$ cat config.mk
export PLATFORM = ihp-sg13g2
export DESIGN_NAME = rejection_sampler_ctrl_flat
export DESIGN_NICKNAME = d
export VERILOG_FILES = /design/src/rtl/rsmp_pkg.sv /design/src/rtl/rejection_sampler_ctrl_if.sv /design/src/rtl/rsmp_xorshift64.sv /design/src/rtl/rejection_sampler_ctrl.sv /design/src/flat_wrapper.sv
export SDC_FILE = /design/constraint.sdc
export NUM_CORES = 2
export LEC_CHECK = 0
export BUFFER_PORTS_ARGS = -buffer_cell sg13g2_buf_4
export CORE_AREA = 18 18 665 668
export CTS_BUF_LIST = sg13g2_buf_4 sg13g2_buf_8
export CTS_CLUSTER_SIZE = 5
export DETAILED_ROUTE_END_ITERATION = 12
export DIE_AREA = 0 0 683 686
export PLACE_DENSITY = 0.59
export SLEW_MARGIN = 30
export SYNTH_ARGS = -nofsm -noshare
export SYNTH_HDL_FRONTEND = slang
export SYNTH_HIERARCHICAL = 1
export SYNTH_SLANG_ARGS = --single-unit
$ cat constraint.sdc
create_clock -name clk -period 2.2 [get_ports clk]
set_input_delay 0.11 -clock clk [delete_from_list [all_inputs] [get_ports clk]]
set_output_delay 0.11 -clock clk [all_outputs]
set_load 0.02 [all_outputs]
$ cat src/rtl/rsmp_pkg.sv
// Shared types and constants for the rejection sampler controller.
package rsmp_pkg;

  typedef enum logic [2:0] {
    IDLE,
    FILL,
    EVAL,
    OUTPUT,
    DONE
  } state_e;

  localparam logic [63:0] PRNG_DEFAULT_SEED = 64'h9E37_79B9_7F4A_7C15;

  function automatic int fill_cycles(input int cand_w);
    return (cand_w + 31) / 32;
  endfunction

endpackage

$ cat src/rtl/rejection_sampler_ctrl_if.sv
// Accepted-sample valid/ready stream.
interface rejection_sampler_ctrl_if #(
  parameter int CAND_W = 551
);

  logic              smp_valid;
  logic              smp_ready;
  logic [CAND_W-1:0] smp_data;

  modport master (
    output smp_valid,
    output smp_data,
    input  smp_ready
  );

  modport slave (
    input  smp_valid,
    input  smp_data,
    output smp_ready
  );

endinterface

$ cat src/rtl/rsmp_xorshift64.sv
// xorshift64 generator; load has priority over step, zero seed is remapped.
module rsmp_xorshift64
  import rsmp_pkg::*;
(
  input  logic        clk,
  input  logic        rst,
  input  logic        load,
  input  logic [63:0] seed,
  input  logic        step,
  output logic [63:0] rnd
);

  logic [63:0] x_q;
  logic [63:0] x_d;
  logic [63:0] s0;
  logic [63:0] s1;
  logic [63:0] s2;

  always_comb begin
    s0  = x_q ^ (x_q << 13);
    s1  = s0 ^ (s0 >> 7);
    s2  = s1 ^ (s1 << 17);
    x_d = x_q;
    if (load) begin
      // an all-zero state would lock the generator at zero
      x_d = (seed == '0) ? PRNG_DEFAULT_SEED : seed;
    end else if (step) begin
      x_d = s2;
    end
  end

  always_ff @(posedge clk) begin
    if (rst) begin
      x_q <= PRNG_DEFAULT_SEED;
    end else begin
      x_q <= x_d;
    end
  end

  assign rnd = x_q;

endmodule

$ cat src/rtl/rejection_sampler_ctrl.sv
// Builds random candidates, evaluates them on the external checker and
// streams the accepted ones with run statistics.
module rejection_sampler_ctrl
  import rsmp_pkg::*;
#(
  parameter int CAND_W    = 551,
  parameter int CHK_LAT   = 1,
  parameter int MAX_TRIES = 65536,
  parameter int CNT_W     = 32
) (
  input  logic              clk,
  input  logic              rst,
  input  logic              start,
  input  logic [63:0]       seed,
  input  logic [15:0]       num_samples,
  output logic [CAND_W-1:0] cand_o,
  input  logic              chk_x_i,
  rejection_sampler_ctrl_if.master smp,
  output logic              busy,
  output logic              done,
  output logic              timeout,
  output logic [CNT_W-1:0]  accept_cnt,
  output logic [CNT_W-1:0]  reject_cnt
);

  localparam int FILL_CYC = fill_cycles(CAND_W);
  localparam int FC_W     = $clog2(FILL_CYC + 1);
  localparam int LAT_W    = $clog2(CHK_LAT + 1);
  localparam int TRY_W    = $clog2(MAX_TRIES + 1);

  state_e            state_q, state_d;
  logic [CAND_W-1:0] fill_q, fill_d, fill_nxt;
  logic [FC_W-1:0]   fcnt_q, fcnt_d;
  logic [LAT_W-1:0]  lat_q, lat_d;
  logic [TRY_W-1:0]  try_q, try_d;
  logic [15:0]       num_q, num_d;
  logic [CAND_W-1:0] cand_q, cand_d;
  logic [CAND_W-1:0] data_q, data_d;
  logic              tout_q, tout_d;
  logic [CNT_W-1:0]  acc_q, acc_d, acc_nxt;
  logic [CNT_W-1:0]  rej_q, rej_d;

  logic        fill_last;
  logic        eval_last;
  logic        try_hit;
  logic        acc_hit;
  logic        hs;
  logic        prng_load;
  logic        prng_step;
  logic        valid_o;
  logic [63:0] rnd;
  logic        unused_rnd_hi;

  function automatic logic [CNT_W-1:0] sat_inc(
    input logic [CNT_W-1:0] v
  );
    return (&v) ? v : v + CNT_W'(1);
  endfunction

  rsmp_xorshift64 u_prng (
    .clk  (clk),
    .rst  (rst),
    .load (prng_load),
    .seed (seed),
    .step (prng_step),
    .rnd  (rnd)
  );

  assign unused_rnd_hi = ^rnd[63:32];

  assign fill_nxt  = CAND_W'({fill_q, rnd[31:0]});
  assign fill_last = (fcnt_q == FC_W'(FILL_CYC - 1));
  assign eval_last = (lat_q == LAT_W'(CHK_LAT - 1));
  assign try_hit   = (try_q == TRY_W'(MAX_TRIES - 1));
  assign acc_nxt   = sat_inc(acc_q);
  assign acc_hit   = (acc_nxt == CNT_W'(num_q));
  assign hs        = (state_q == OUTPUT) && smp.smp_ready;

  always_ff @(posedge clk) begin
    if (rst) begin
      state_q <= IDLE;
    end else begin
      state_q <= state_d;
    end
  end

  always_comb begin
    state_d = state_q;
    unique case (state_q)
      IDLE, DONE: begin
        if (start) begin
          state_d = (num_samples == '0) ? DONE : FILL;
        end
      end
      FILL: begin
        if (fill_last) state_d = EVAL;
      end
      EVAL: begin
        if (eval_last) begin
          if (chk_x_i)      state_d = OUTPUT;
          else if (try_hit) state_d = DONE;
          else              state_d = FILL;
        end
      end
      OUTPUT: begin
        if (hs) state_d = acc_hit ? DONE : FILL;
      end
      default: state_d = IDLE;
    endcase
  end

  always_comb begin
    busy    = 1'b0;
    done    = 1'b0;
    valid_o = 1'b0;
    unique case (state_q)
      FILL, EVAL: busy = 1'b1;
      OUTPUT: begin
        busy    = 1'b1;
        valid_o = 1'b1;
      end
      DONE:    done = 1'b1;
      default: ;
    endcase
  end

  always_comb begin
    fill_d    = fill_q;
    fcnt_d    = fcnt_q;
    lat_d     = lat_q;
    try_d     = try_q;
    num_d     = num_q;
    cand_d    = cand_q;
    data_d    = data_q;
    tout_d    = tout_q;
    acc_d     = acc_q;
    rej_d     = rej_q;
    prng_load = 1'b0;
    prng_step = 1'b0;
    unique case (state_q)
      IDLE, DONE: begin
        if (start) begin
          prng_load = 1'b1;
          num_d     = num_samples;
          tout_d    = 1'b0;
          acc_d     = '0;
          rej_d     = '0;
          try_d     = '0;
          fcnt_d    = '0;
        end
      end
      FILL: begin
        prng_step = 1'b1;
        fill_d    = fill_nxt;
        fcnt_d    = fcnt_q + FC_W'(1);
        if (fill_last) begin
          // checker input only moves here, so EVAL sees a stable vector
          cand_d = fill_nxt;
          fcnt_d = '0;
          lat_d  = '0;
        end
      end
      EVAL: begin
        lat_d = lat_q + LAT_W'(1);
        if (eval_last) begin
          if (chk_x_i) begin
            data_d = cand_q;
          end else begin
            rej_d = sat_inc(rej_q);
            try_d = try_q + TRY_W'(1);
            if (try_hit) tout_d = 1'b1;
          end
        end
      end
      OUTPUT: begin
        if (hs) begin
          acc_d = acc_nxt;
          try_d = '0;
        end
      end
      default: ;
    endcase
  end

  always_ff @(posedge clk) begin
    if (rst) begin
      fill_q <= '0;
      fcnt_q <= '0;
      lat_q  <= '0;
      try_q  <= '0;
      num_q  <= '0;
      cand_q <= '0;
      data_q <= '0;
      tout_q <= 1'b0;
      acc_q  <= '0;
      rej_q  <= '0;
    end else begin
      fill_q <= fill_d;
      fcnt_q <= fcnt_d;
      lat_q  <= lat_d;
      try_q  <= try_d;
      num_q  <= num_d;
      cand_q <= cand_d;
      data_q <= data_d;
      tout_q <= tout_d;
      acc_q  <= acc_d;
      rej_q  <= rej_d;
    end
  end

  assign cand_o        = cand_q;
  assign smp.smp_valid = valid_o;
  assign smp.smp_data  = data_q;
  assign timeout       = tout_q;
  assign accept_cnt    = acc_q;
  assign reject_cnt    = rej_q;

endmodule

$ cat src/flat_wrapper.sv
// flat-port wrapper written by rule: the top's interface ports become plain ports
module rejection_sampler_ctrl_flat import rsmp_pkg::*;
#(
  parameter int CAND_W    = 551,
  parameter int CHK_LAT   = 1,
  parameter int MAX_TRIES = 65536,
  parameter int CNT_W     = 32
)
  (clk, rst, start, seed, num_samples, cand_o, chk_x_i, busy, done, timeout, accept_cnt, reject_cnt, smp_smp_valid, smp_smp_data, smp_smp_ready);
  rejection_sampler_ctrl_if #(.CAND_W(CAND_W)) smp_i ();
  input  logic clk;
  input  logic rst;
  input  logic start;
  input  logic [63:0] seed;
  input  logic [15:0] num_samples;
  output logic [CAND_W-1:0] cand_o;
  input  logic chk_x_i;
  output logic busy;
  output logic done;
  output logic timeout;
  output logic [CNT_W-1:0] accept_cnt;
  output logic [CNT_W-1:0] reject_cnt;
  output wire logic [$bits(smp_i.smp_valid)-1:0] smp_smp_valid;
  output wire logic [$bits(smp_i.smp_data)-1:0] smp_smp_data;
  input wire logic [$bits(smp_i.smp_ready)-1:0] smp_smp_ready;
  assign smp_smp_valid = smp_i.smp_valid;
  assign smp_smp_data = smp_i.smp_data;
  assign smp_i.smp_ready = smp_smp_ready;
  rejection_sampler_ctrl #(.CAND_W(CAND_W), .CHK_LAT(CHK_LAT), .MAX_TRIES(MAX_TRIES), .CNT_W(CNT_W)) u_core (.clk(clk), .rst(rst), .start(start), .seed(seed), .num_samples(num_samples), .cand_o(cand_o), .chk_x_i(chk_x_i), .smp(smp_i), .busy(busy), .done(done), .timeout(timeout), .accept_cnt(accept_cnt), .reject_cnt(reject_cnt));
endmodule
$ cat ihp-sg13g2_excerpts/config.mk
# From ihp-sg13g2/config.mk (excerpt)
# A value set with ?= is a default, which the design's own settings replace.
export DONT_USE_CELLS += \
sg13g2_lgcp_1 \
sg13g2_sighold \
sg13g2_slgcp_1 \
sg13g2_dfrbp_2
export IO_PLACER_V ?= Metal2
export IO_PLACER_H ?= Metal3
export MIN_ROUTING_LAYER    ?= Metal2
export MAX_ROUTING_LAYER    ?= Metal5
$ cat ihp-sg13g2_excerpts/tech.lef
# From ihp-sg13g2/lef/sg13g2_tech.lef (excerpt)
LAYER Metal2
  TYPE ROUTING ;
  DIRECTION VERTICAL ;
  PITCH 0.48 ;
  WIDTH 0.20 ;
END Metal2
LAYER Metal3
  TYPE ROUTING ;
  DIRECTION HORIZONTAL ;
  PITCH 0.42 ;
  WIDTH 0.20 ;
END Metal3
LAYER Metal4
  TYPE ROUTING ;
  DIRECTION VERTICAL ;
  PITCH 0.48 ;
  WIDTH 0.20 ;
END Metal4
LAYER Metal5
  TYPE ROUTING ;
  DIRECTION HORIZONTAL ;
  PITCH 0.42 ;
  WIDTH 0.20 ;
END Metal5
# From ihp-sg13g2/lef/sg13g2_stdcell.lef (excerpt)
SITE CoreSite
  CLASS CORE ;
  SIZE 0.48 BY 3.78 ;
END CoreSite
$ cat ihp-sg13g2_excerpts/setRC.tcl
# From ihp-sg13g2/setRC.tcl (excerpt)
# Resistance in kohm and capacitance in pF, per um of wire. Final timing uses extracted values instead.
set_layer_rc -layer Metal2 -resistance 2.53519E-03 -capacitance 1.69121E-04
set_layer_rc -layer Metal3 -resistance 1.54329E-03 -capacitance 1.82832E-04
set_layer_rc -layer Metal4 -resistance 6.31424E-04 -capacitance 1.66454E-04
set_layer_rc -layer Metal5 -resistance 6.84051E-04 -capacitance 8.57431E-05
set_wire_rc -signal -resistance 2.07259E-03 -capacitance 1.73072E-04
set_wire_rc -clock -resistance 2.48603E-03 -capacitance 1.44812E-04
$ cat ihp-sg13g2_excerpts/cells.lib
/* An excerpt, not the whole library; the values are those that the flow read. Cells: for some kinds
   of gate, the type with the most instances after synthesis. Some cells of the worst setup path
   after layout are included. Some of that path's arcs have their delay table, in full. Everything
   else is left out. */
/* ihp-sg13g2/lib/sg13g2_stdcell_typ_1p20V_25C.lib */
library (sg13g2_stdcell_typ_1p20V_25C) {
  delay_model : table_lookup;
  capacitive_load_unit (1,pf);
  leakage_power_unit : "1pW";
  time_unit : "1ns";
  voltage_unit : "1V";
  nom_temperature : 25;
  nom_voltage : 1.2;
  operating_conditions (sg13g2_stdcell_typ_1p20V_25C) {
    process : 1;
    temperature : 25;
    voltage : 1.2;
  }
  lu_table_template (TIMING_DELAY_7x7ds1) {
    variable_1 : input_net_transition;
    variable_2 : total_output_net_capacitance;
  }
  cell (sg13g2_a21oi_1) {
    area : 9.072;
    cell_leakage_power : 114.477;
    pin (Y) {
      direction : "output";
      function : "!((A1*A2)+B1)";
      timing () {
        related_pin : "A2";
        timing_sense : negative_unate;
        timing_type : combinational;
        cell_rise (TIMING_DELAY_7x7ds1) {
          index_1 ("0.0186, 0.0966, 0.174, 0.3294, 0.6408, 1.263, 2.5074");
          index_2 ("0.001, 0.0234, 0.039, 0.0648, 0.108, 0.18, 0.3");
          values ( \
            "0.0549455, 0.186451, 0.276798, 0.42621, 0.675843, 1.09195, 1.7847", \
            "0.0831245, 0.219637, 0.310125, 0.459486, 0.709508, 1.12567, 1.81979", \
            "0.100136, 0.247476, 0.338835, 0.488364, 0.738427, 1.15533, 1.84734", \
            "0.12236, 0.296557, 0.393826, 0.546295, 0.796906, 1.21322, 1.90683", \
            "0.149599, 0.375366, 0.487611, 0.654506, 0.914106, 1.33362, 2.02739", \
            "0.180584, 0.486707, 0.627909, 0.826543, 1.11728, 1.56075, 2.26428", \
            "0.221985, 0.635455, 0.826465, 1.08257, 1.43728, 1.94731, 2.70578" \
          );
        }
      }
    }
    pin (A1) {
      direction : "input";
      capacitance : 0.00301392;
      rise_capacitance : 0.00298592;
      fall_capacitance : 0.00304192;
    }
    pin (A2) {
      direction : "input";
      capacitance : 0.00304949;
      rise_capacitance : 0.00309582;
      fall_capacitance : 0.00300316;
    }
    pin (B1) {
      direction : "input";
      capacitance : 0.00287829;
      rise_capacitance : 0.0029488;
      fall_capacitance : 0.00280779;
    }
  }
  cell (sg13g2_buf_1) {
    area : 7.2576;
    cell_leakage_power : 110.317;
    pin (X) {
      direction : "output";
      function : "A";
    }
    pin (A) {
      direction : "input";
      capacitance : 0.00226339;
      rise_capacitance : 0.00229273;
      fall_capacitance : 0.00223405;
    }
  }
  cell (sg13g2_dfrbpq_1) {
    area : 48.9888;
    cell_leakage_power : 510.516;
    pin (Q) {
      direction : "output";
      function : "IQ";
      timing () {
        related_pin : "CLK";
        timing_sense : non_unate;
        timing_type : rising_edge;
        cell_rise (TIMING_DELAY_7x7ds1) {
          index_1 ("0.0186, 0.0966, 0.174, 0.3294, 0.6408, 1.263, 2.5074");
          index_2 ("0.001, 0.0234, 0.039, 0.0648, 0.108, 0.18, 0.3");
          values ( \
            "0.156312, 0.221556, 0.264872, 0.336742, 0.456284, 0.655461, 0.98727", \
            "0.193883, 0.259702, 0.303134, 0.374646, 0.494267, 0.693571, 1.02603", \
            "0.219552, 0.28525, 0.328671, 0.400172, 0.519756, 0.718981, 1.05283", \
            "0.258003, 0.323679, 0.367198, 0.438686, 0.558207, 0.75734, 1.0894", \
            "0.313349, 0.378983, 0.422406, 0.494019, 0.613563, 0.812697, 1.14462", \
            "0.389671, 0.455303, 0.498808, 0.570266, 0.689911, 0.889149, 1.22102", \
            "0.492522, 0.55849, 0.601935, 0.673454, 0.793027, 0.992345, 1.32417" \
          );
        }
      }
    }
    pin (CLK) {
      direction : "input";
      capacitance : 0.00276968;
      rise_capacitance : 0.00296935;
      fall_capacitance : 0.00253673;
    }
    pin (D) {
      direction : "input";
      capacitance : 0.00141962;
      rise_capacitance : 0.00140953;
      fall_capacitance : 0.00142972;
    }
    pin (RESET_B) {
      direction : "input";
      capacitance : 0.00508666;
      rise_capacitance : 0.00509659;
      fall_capacitance : 0.00507838;
    }
    ff (IQ,IQN) {
      clear : "RESET_B'";
      clocked_on : "CLK";
      next_state : "D";
    }
  }
  cell (sg13g2_nand2_1) {
    area : 7.2576;
    cell_leakage_power : 81.2456;
    pin (Y) {
      direction : "output";
      function : "!(A*B)";
    }
    pin (A) {
      direction : "input";
      capacitance : 0.00288593;
      rise_capacitance : 0.00292764;
      fall_capacitance : 0.00284422;
    }
    pin (B) {
      direction : "input";
      capacitance : 0.00297812;
      rise_capacitance : 0.00309603;
      fall_capacitance : 0.0028602;
    }
  }
  cell (sg13g2_o21ai_1) {
    area : 9.072;
    pin (Y) {
      direction : "output";
      function : "!((A1+A2)*B1)";
      timing () {
        related_pin : "A2";
        timing_sense : negative_unate;
        timing_type : combinational;
        cell_fall (TIMING_DELAY_7x7ds1) {
          index_1 ("0.0186, 0.0966, 0.174, 0.3294, 0.6408, 1.263, 2.5074");
          index_2 ("0.001, 0.0234, 0.039, 0.0648, 0.108, 0.18, 0.3");
          values ( \
            "0.0393224, 0.133673, 0.19786, 0.304057, 0.481726, 0.777599, 1.27088", \
            "0.0625656, 0.168741, 0.233757, 0.340186, 0.518086, 0.81456, 1.30742", \
            "0.0752713, 0.197652, 0.26575, 0.373535, 0.551716, 0.848064, 1.34173", \
            "0.0903018, 0.244209, 0.320506, 0.435625, 0.617644, 0.914489, 1.40805", \
            "0.105905, 0.314431, 0.408094, 0.540585, 0.739224, 1.04678, 1.54334", \
            "0.119384, 0.412472, 0.536391, 0.703169, 0.938571, 1.28172, 1.80436", \
            "0.127418, 0.532428, 0.707497, 0.935265, 1.23622, 1.65535, 2.25106" \
          );
        }
      }
    }
    pin (A1) {
      direction : "input";
      capacitance : 0.00337155;
      rise_capacitance : 0.00346418;
      fall_capacitance : 0.00327892;
    }
    pin (A2) {
      direction : "input";
      capacitance : 0.0033406;
      rise_capacitance : 0.00352754;
      fall_capacitance : 0.00315366;
    }
    pin (B1) {
      direction : "input";
      capacitance : 0.00320963;
      rise_capacitance : 0.00329962;
      fall_capacitance : 0.00311964;
    }
  }
}
# ---- The excerpt's cells in the synthesized netlist
# lib_cell count area_um2
set synth_cells_by_type {}
lappend synth_cells_by_type {nand2_1 3339 24233.1}
lappend synth_cells_by_type {a21oi_1 1816 16474.8}
lappend synth_cells_by_type {dfrbpq_1 1792 87787.9}
lappend synth_cells_by_type {buf_1 522 3788.5}
lappend synth_cells_by_type {o21ai_1 127 1152.1}
lappend synth_cells_by_type {{types not in the excerpt (36)} 1109 12553.3}
lappend synth_cells_by_type {{all cells} 8705 145989.7}

# ---- Cell delays on the worst setup path of the routed design
# Loads are pin plus wire capacitance. Wire resistance can move a delay away from a plain table lookup.
dict set report layout_launch {
  path_type {register to register}
  launch_clock_arrival_ns 0.5464
}
# lib_cell pins edges input_wire_delay_ns input_transition_ns fanout output_load_pF arc_delay_ns
set layout_path_arcs {}
lappend layout_path_arcs {dfrbpq_1 CLK->Q rise->rise 0.0000 0.0313 3 0.0137 0.1994}
lappend layout_path_arcs {inv_2 A->Y rise->fall 0.0002 0.0642 4 0.0158 0.0500}
lappend layout_path_arcs {or3_1 B->X fall->fall 0.0001 0.0370 4 0.0328 0.2323}
lappend layout_path_arcs {inv_1 A->Y fall->rise 0.0009 0.1202 4 0.0343 0.1698}
lappend layout_path_arcs {buf_4 A->X rise->rise 0.0004 0.1532 8 0.0434 0.1698}
lappend layout_path_arcs {buf_1 A->X rise->rise 0.0005 0.0620 8 0.0401 0.1804}
lappend layout_path_arcs {buf_1 A->X rise->rise 0.0008 0.1684 8 0.0395 0.2136}
lappend layout_path_arcs {and3_1 B->X rise->rise 0.0004 0.1668 1 0.0051 0.1648}
lappend layout_path_arcs {o21ai_1 A2->Y rise->fall 0.0000 0.0418 1 0.0040 0.0594}
lappend layout_path_arcs {a21oi_1 A2->Y fall->rise 0.0000 0.0494 1 0.0038 0.0827}
lappend layout_path_arcs {dlygate4sd3_1 A->X rise->rise 0.0000 0.0747 1 0.0036 0.3834}
dict set report layout_path_end {
  arrival_time_ns 2.4554
  required_ns 2.6255
  slack_ns 0.1701
}

==> PnR_summary.wiki <==
{| class="wikitable"
! Metric !! Value
|-
| Result of the run || finished, violations left
|-
| Failing checks || fanout limit
|-
| Post-route minimum period || 2.03 ns
|-
| Launch point of the worst hold path || seed[6]
|-
| H-tree depth || 6
|-
| Post-CTS setup buffers || 0
|-
| Flops & latches, synth || around 1800
|-
| Worst flop-to-flop path startpoint || u_core/state_q[0]$_SDFFE_PP0P_
|-
| WP data required || between 2 and 3 ns
|-
| Root Buffer Master || sg13g2_buf_8
|-
| Delay contributed by the slowest stage of the critical path || approximately 0.38 ns
|-
| Initial antenna violation count || 2
|-
| Port-buffer cells || 1254
|-
| Endpoint class of the critical path || register
|-
| Max Cap Violations || 0
|-
| Achievable clock frequency || ~490 MHz
|-
| Remaining global-route overflow || 0
|-
| Antenna diode instance count || 0
|-
| Hold Vio Cnt, Final || 0
|-
| Flop2flop setup slack || between 0.15 and 0.2 ns
|-
| Critical Path Fanout Max || 8
|-
| Clock-pin transition on the worst setup and hold timing paths || 0.03 ns
|-
| WL/cell || 32.6 µm
|-
| Tot Pwr || about 0.082 W
|-
| Largest net degree at the start of global routing || 17
|-
| Clock tree from TritonCTS || done
|-
| Crit share post-route || 92.3%
|-
| Global-route wire length before repair || 587000 µm
|-
| Most frequent CP cell || sg13g2_buf_1
|-
| Class of the most critical setup path || register to register
|-
| Ratio of routed vias to standard cells || roughly 5.6
|-
| Number of remaining DRC errors || 0
|-
| Synthesized instance count || just under 9000
|-
| All-layer global routing usage || a little over a tenth
|-
| Synth cell types || 41
|-
| Die Span X || just under 700 µm
|-
| Worst setup path start || u_core/state_q[0]$_SDFFE_PP0P_
|-
| Actual transition at the worst max-transition pin || between 0.5 and 0.6 ns
|-
| RePlAce Congestion || 0.583
|-
| Post-synthesis cell area || between 100000 and 150000 µm²
|-
| Via count of the first global-routing pass || 71400
|-
| Part of the Yosys area used for sequential elements || between 60% and 70%
|-
| Number of buffers added by the clock tree synthesis step || 440
|-
| Most common cell in the synthesized netlist || sg13g2_nand2_1
|-
| # Taps || 0
|-
| Effective utilization at floorplan || 34.9%
|-
| Number of sinks driven by the clock tree || 1792
|-
| Synth Flop Type || sg13g2_dfrbpq_1
|-
| Number of antenna-violating nets in the routed design || 0
|-
| Kind of start point of the critical path || register
|-
| Class of the tightest hold or removal check || input pin to register
|-
| Final-layout worst hold slack || 0.182 ns
|-
| Mean post-synth cell area || around 17 µm²
|-
| CTS Buffer Depth || 4
|-
| Data arrival time at the worst-slack endpoint || ~2.5 ns
|-
| Top cell type's share of synthesized area || between 60% and 70%
|-
| Clk_skew || roughly 0.028 ns
|-
| Sum of routed wire length over all layers || between 400000 and 500000 µm
|-
| Iteration count of the initial detailed-routing pass || 5
|-
| Maximum vdd drop || 19200 µV
|-
| Number of buffers inserted for hold repair after clock tree synthesis || 96
|-
| Number of rows in the core area || 171
|-
| Hold Path Cell Cnt || 4
|-
| Pins over their fanout limit || 1
|-
| Final-report setup violation count || 0
|-
| Post-DP HPWL || roughly 340000 µm
|-
| PwrDens || 429 nW/µm²
|-
| Resized cells post-CTS || 0
|-
| Cell breakdown of the critical path || inv_2, or3_1, inv_1, buf_4, buf_1, buf_1, and3_1, o21ai_1, a21oi_1, dlygate4sd3_1
|-
| Cell with the largest stage delay on the worst path || sg13g2_dlygate4sd3_1
|-
| Slew Viols, Final || 0
|-
| Yosys warnings || 5
|-
| Layout overhead on the synthesized area || 31.1%
|-
| Core outline area || 418000 µm²
|-
| DR vias || 71000
|-
| Unrepaired setup endpoints after global routing || no
|-
| Height of the chip || a little under 700 µm
|-
| Final net count || 12700
|-
| Count of cells along the worst register-to-register path || 10
|-
| Ports || about 1300
|-
| Max transition margin || 76.8%
|-
| Leakage component of the power || 15200 nW
|-
| Setup_tns || 0 ns
|-
| Top cells by area in the synthesized netlist || sg13g2_dfrbpq_1 60%, sg13g2_nand2_1 17%, sg13g2_a21oi_1 11%, sg13g2_buf_1 2.6%, sg13g2_xnor2_1 1.6%
|-
| Skew-Pair Late Insertion Delay || 0.55 ns
|-
| Ratio of cells with drive above 1 in the final layout || roughly 15%
|-
| Area of the die || approximately 470000 µm²
|-
| Synth top cells by count || 3339 x sg13g2_nand2_1, 1816 x sg13g2_a21oi_1, 1792 x sg13g2_dfrbpq_1
|-
| Initial DRC Count || 4233
|-
| Cell type with the highest aggregate area in the netlist || sg13g2_dfrbpq_1
|}
worst max-delay path, delay by kind of cell (launching register included):
family | cells | cell delay [ns]
buffers and inverters | 6 | 1.16
and+or+nand+nor | 2 | 0.39
DFF | 1 | 0.20
AOI/OAI and AO/OA | 2 | 0.14
cell type report:
| class | instances | area [µm²] |
|---|---|---|
| Clock buffer | 466 | 11000 |
| Fill cell | 24700 | 227000 |
| Inverter | 48 | 265 |
| Multi-Input combinational cell | 6067 | 50900 |
| Sequential cell | 1792 | 87800 |
| Tie cell | 1792 | 13000 |
| Timing Repair Buffer | 2435 | 28500 |
through the flow:
step | instance area [µm²] | cells | util [%] | worst slack, ns
after floorplan | 159000 | 10500 | - | 0.471
after global placement | 179000 | 12000 | 42.7 | 0.250
after detailed placement | 179000 | 12000 | 42.7 | 0.214
after CTS | 191000 | 12600 | 45.7 | 0.166
after global routing | 191000 | 12600 | 45.8 | 0.0226
final | 191000 | 12600 | 45.8 | 0.170
state kept, by name, summed over array words and instances, names as in the netlist:
signal               flops
u_core/num_q            16
u_core/fcnt_q            5
u_core/lat_q             1
u_core/fill_q          519
u_core/reject_cnt       32
u_core/state_q           3
u_core/timeout           1
u_core/accept_cnt       32
u_core/u_prng/rnd       64
u_core/try_q            17
u_core/cand_o          551
u_core/smp.smp_data    551
where the power goes:
group          switching, W  internal (W)  total, W
registers          0.000898        0.0451    0.0460
clock network       0.00979        0.0155    0.0253
logic               0.00707       0.00372    0.0108
total                0.0178        0.0644    0.0821
worst paths after layout:
kind                                                end
setup / recovery     u_core/u_prng/rnd[16]$_SDFFE_PP0P_
hold reg to reg   u_core/smp.smp_data[323]$_SDFFE_PP0P_
hold / removal        u_core/u_prng/rnd[6]$_SDFFE_PP0P_
setup reg to reg     u_core/u_prng/rnd[16]$_SDFFE_PP0P_
layer usage:
metal	up-vias	GRT usage, %	routed length, µm	part of all wire, %
Metal4	21	0.383	13700	3.3
Metal3	1620	17.1	178000	43
Metal5	-	0	169	0.041
Metal1	36000	-	-	-
Metal2	33300	26.7	218000	53
placed cells by master, fill, tap and decap left out, types with 79 or more instances in the layout:
cell type / Yosys / routed
sg13g2_nand2_1: 3339 / 3339
sg13g2_a21oi_1: 1816 / 1816
sg13g2_dfrbpq_1: 1792 / 1792
sg13g2_tiehi: 2 / 1792
sg13g2_buf_4: 19 / 1273
sg13g2_buf_1: 522 / 961
sg13g2_buf_8: 29 / 484
sg13g2_xnor2_1: 159 / 159
sg13g2_o21ai_1: 127 / 127
sg13g2_nor2_1: 122 / 122
sg13g2_dlygate4sd3_1: 0 / 111
sg13g2_nand3_1: 79 / 79
kinds of logic after synthesis:
| group | after synthesis | share of synthesized area (%) |
|---|---|---|
| AND/OR/NAND/NOR | 3865 | 20.2 |
| AO/OA/AOI/OAI | 1992 | 12.5 |
| flip-flops | 1792 | 60.1 |
| buffers and inverters | 844 | 5.01 |
| XOR/XNOR | 195 | 1.94 |
| multiplexers | 15 | 0.189 |
| other | 2 | 0.00994 |
(Power assumes the default switching activity.)
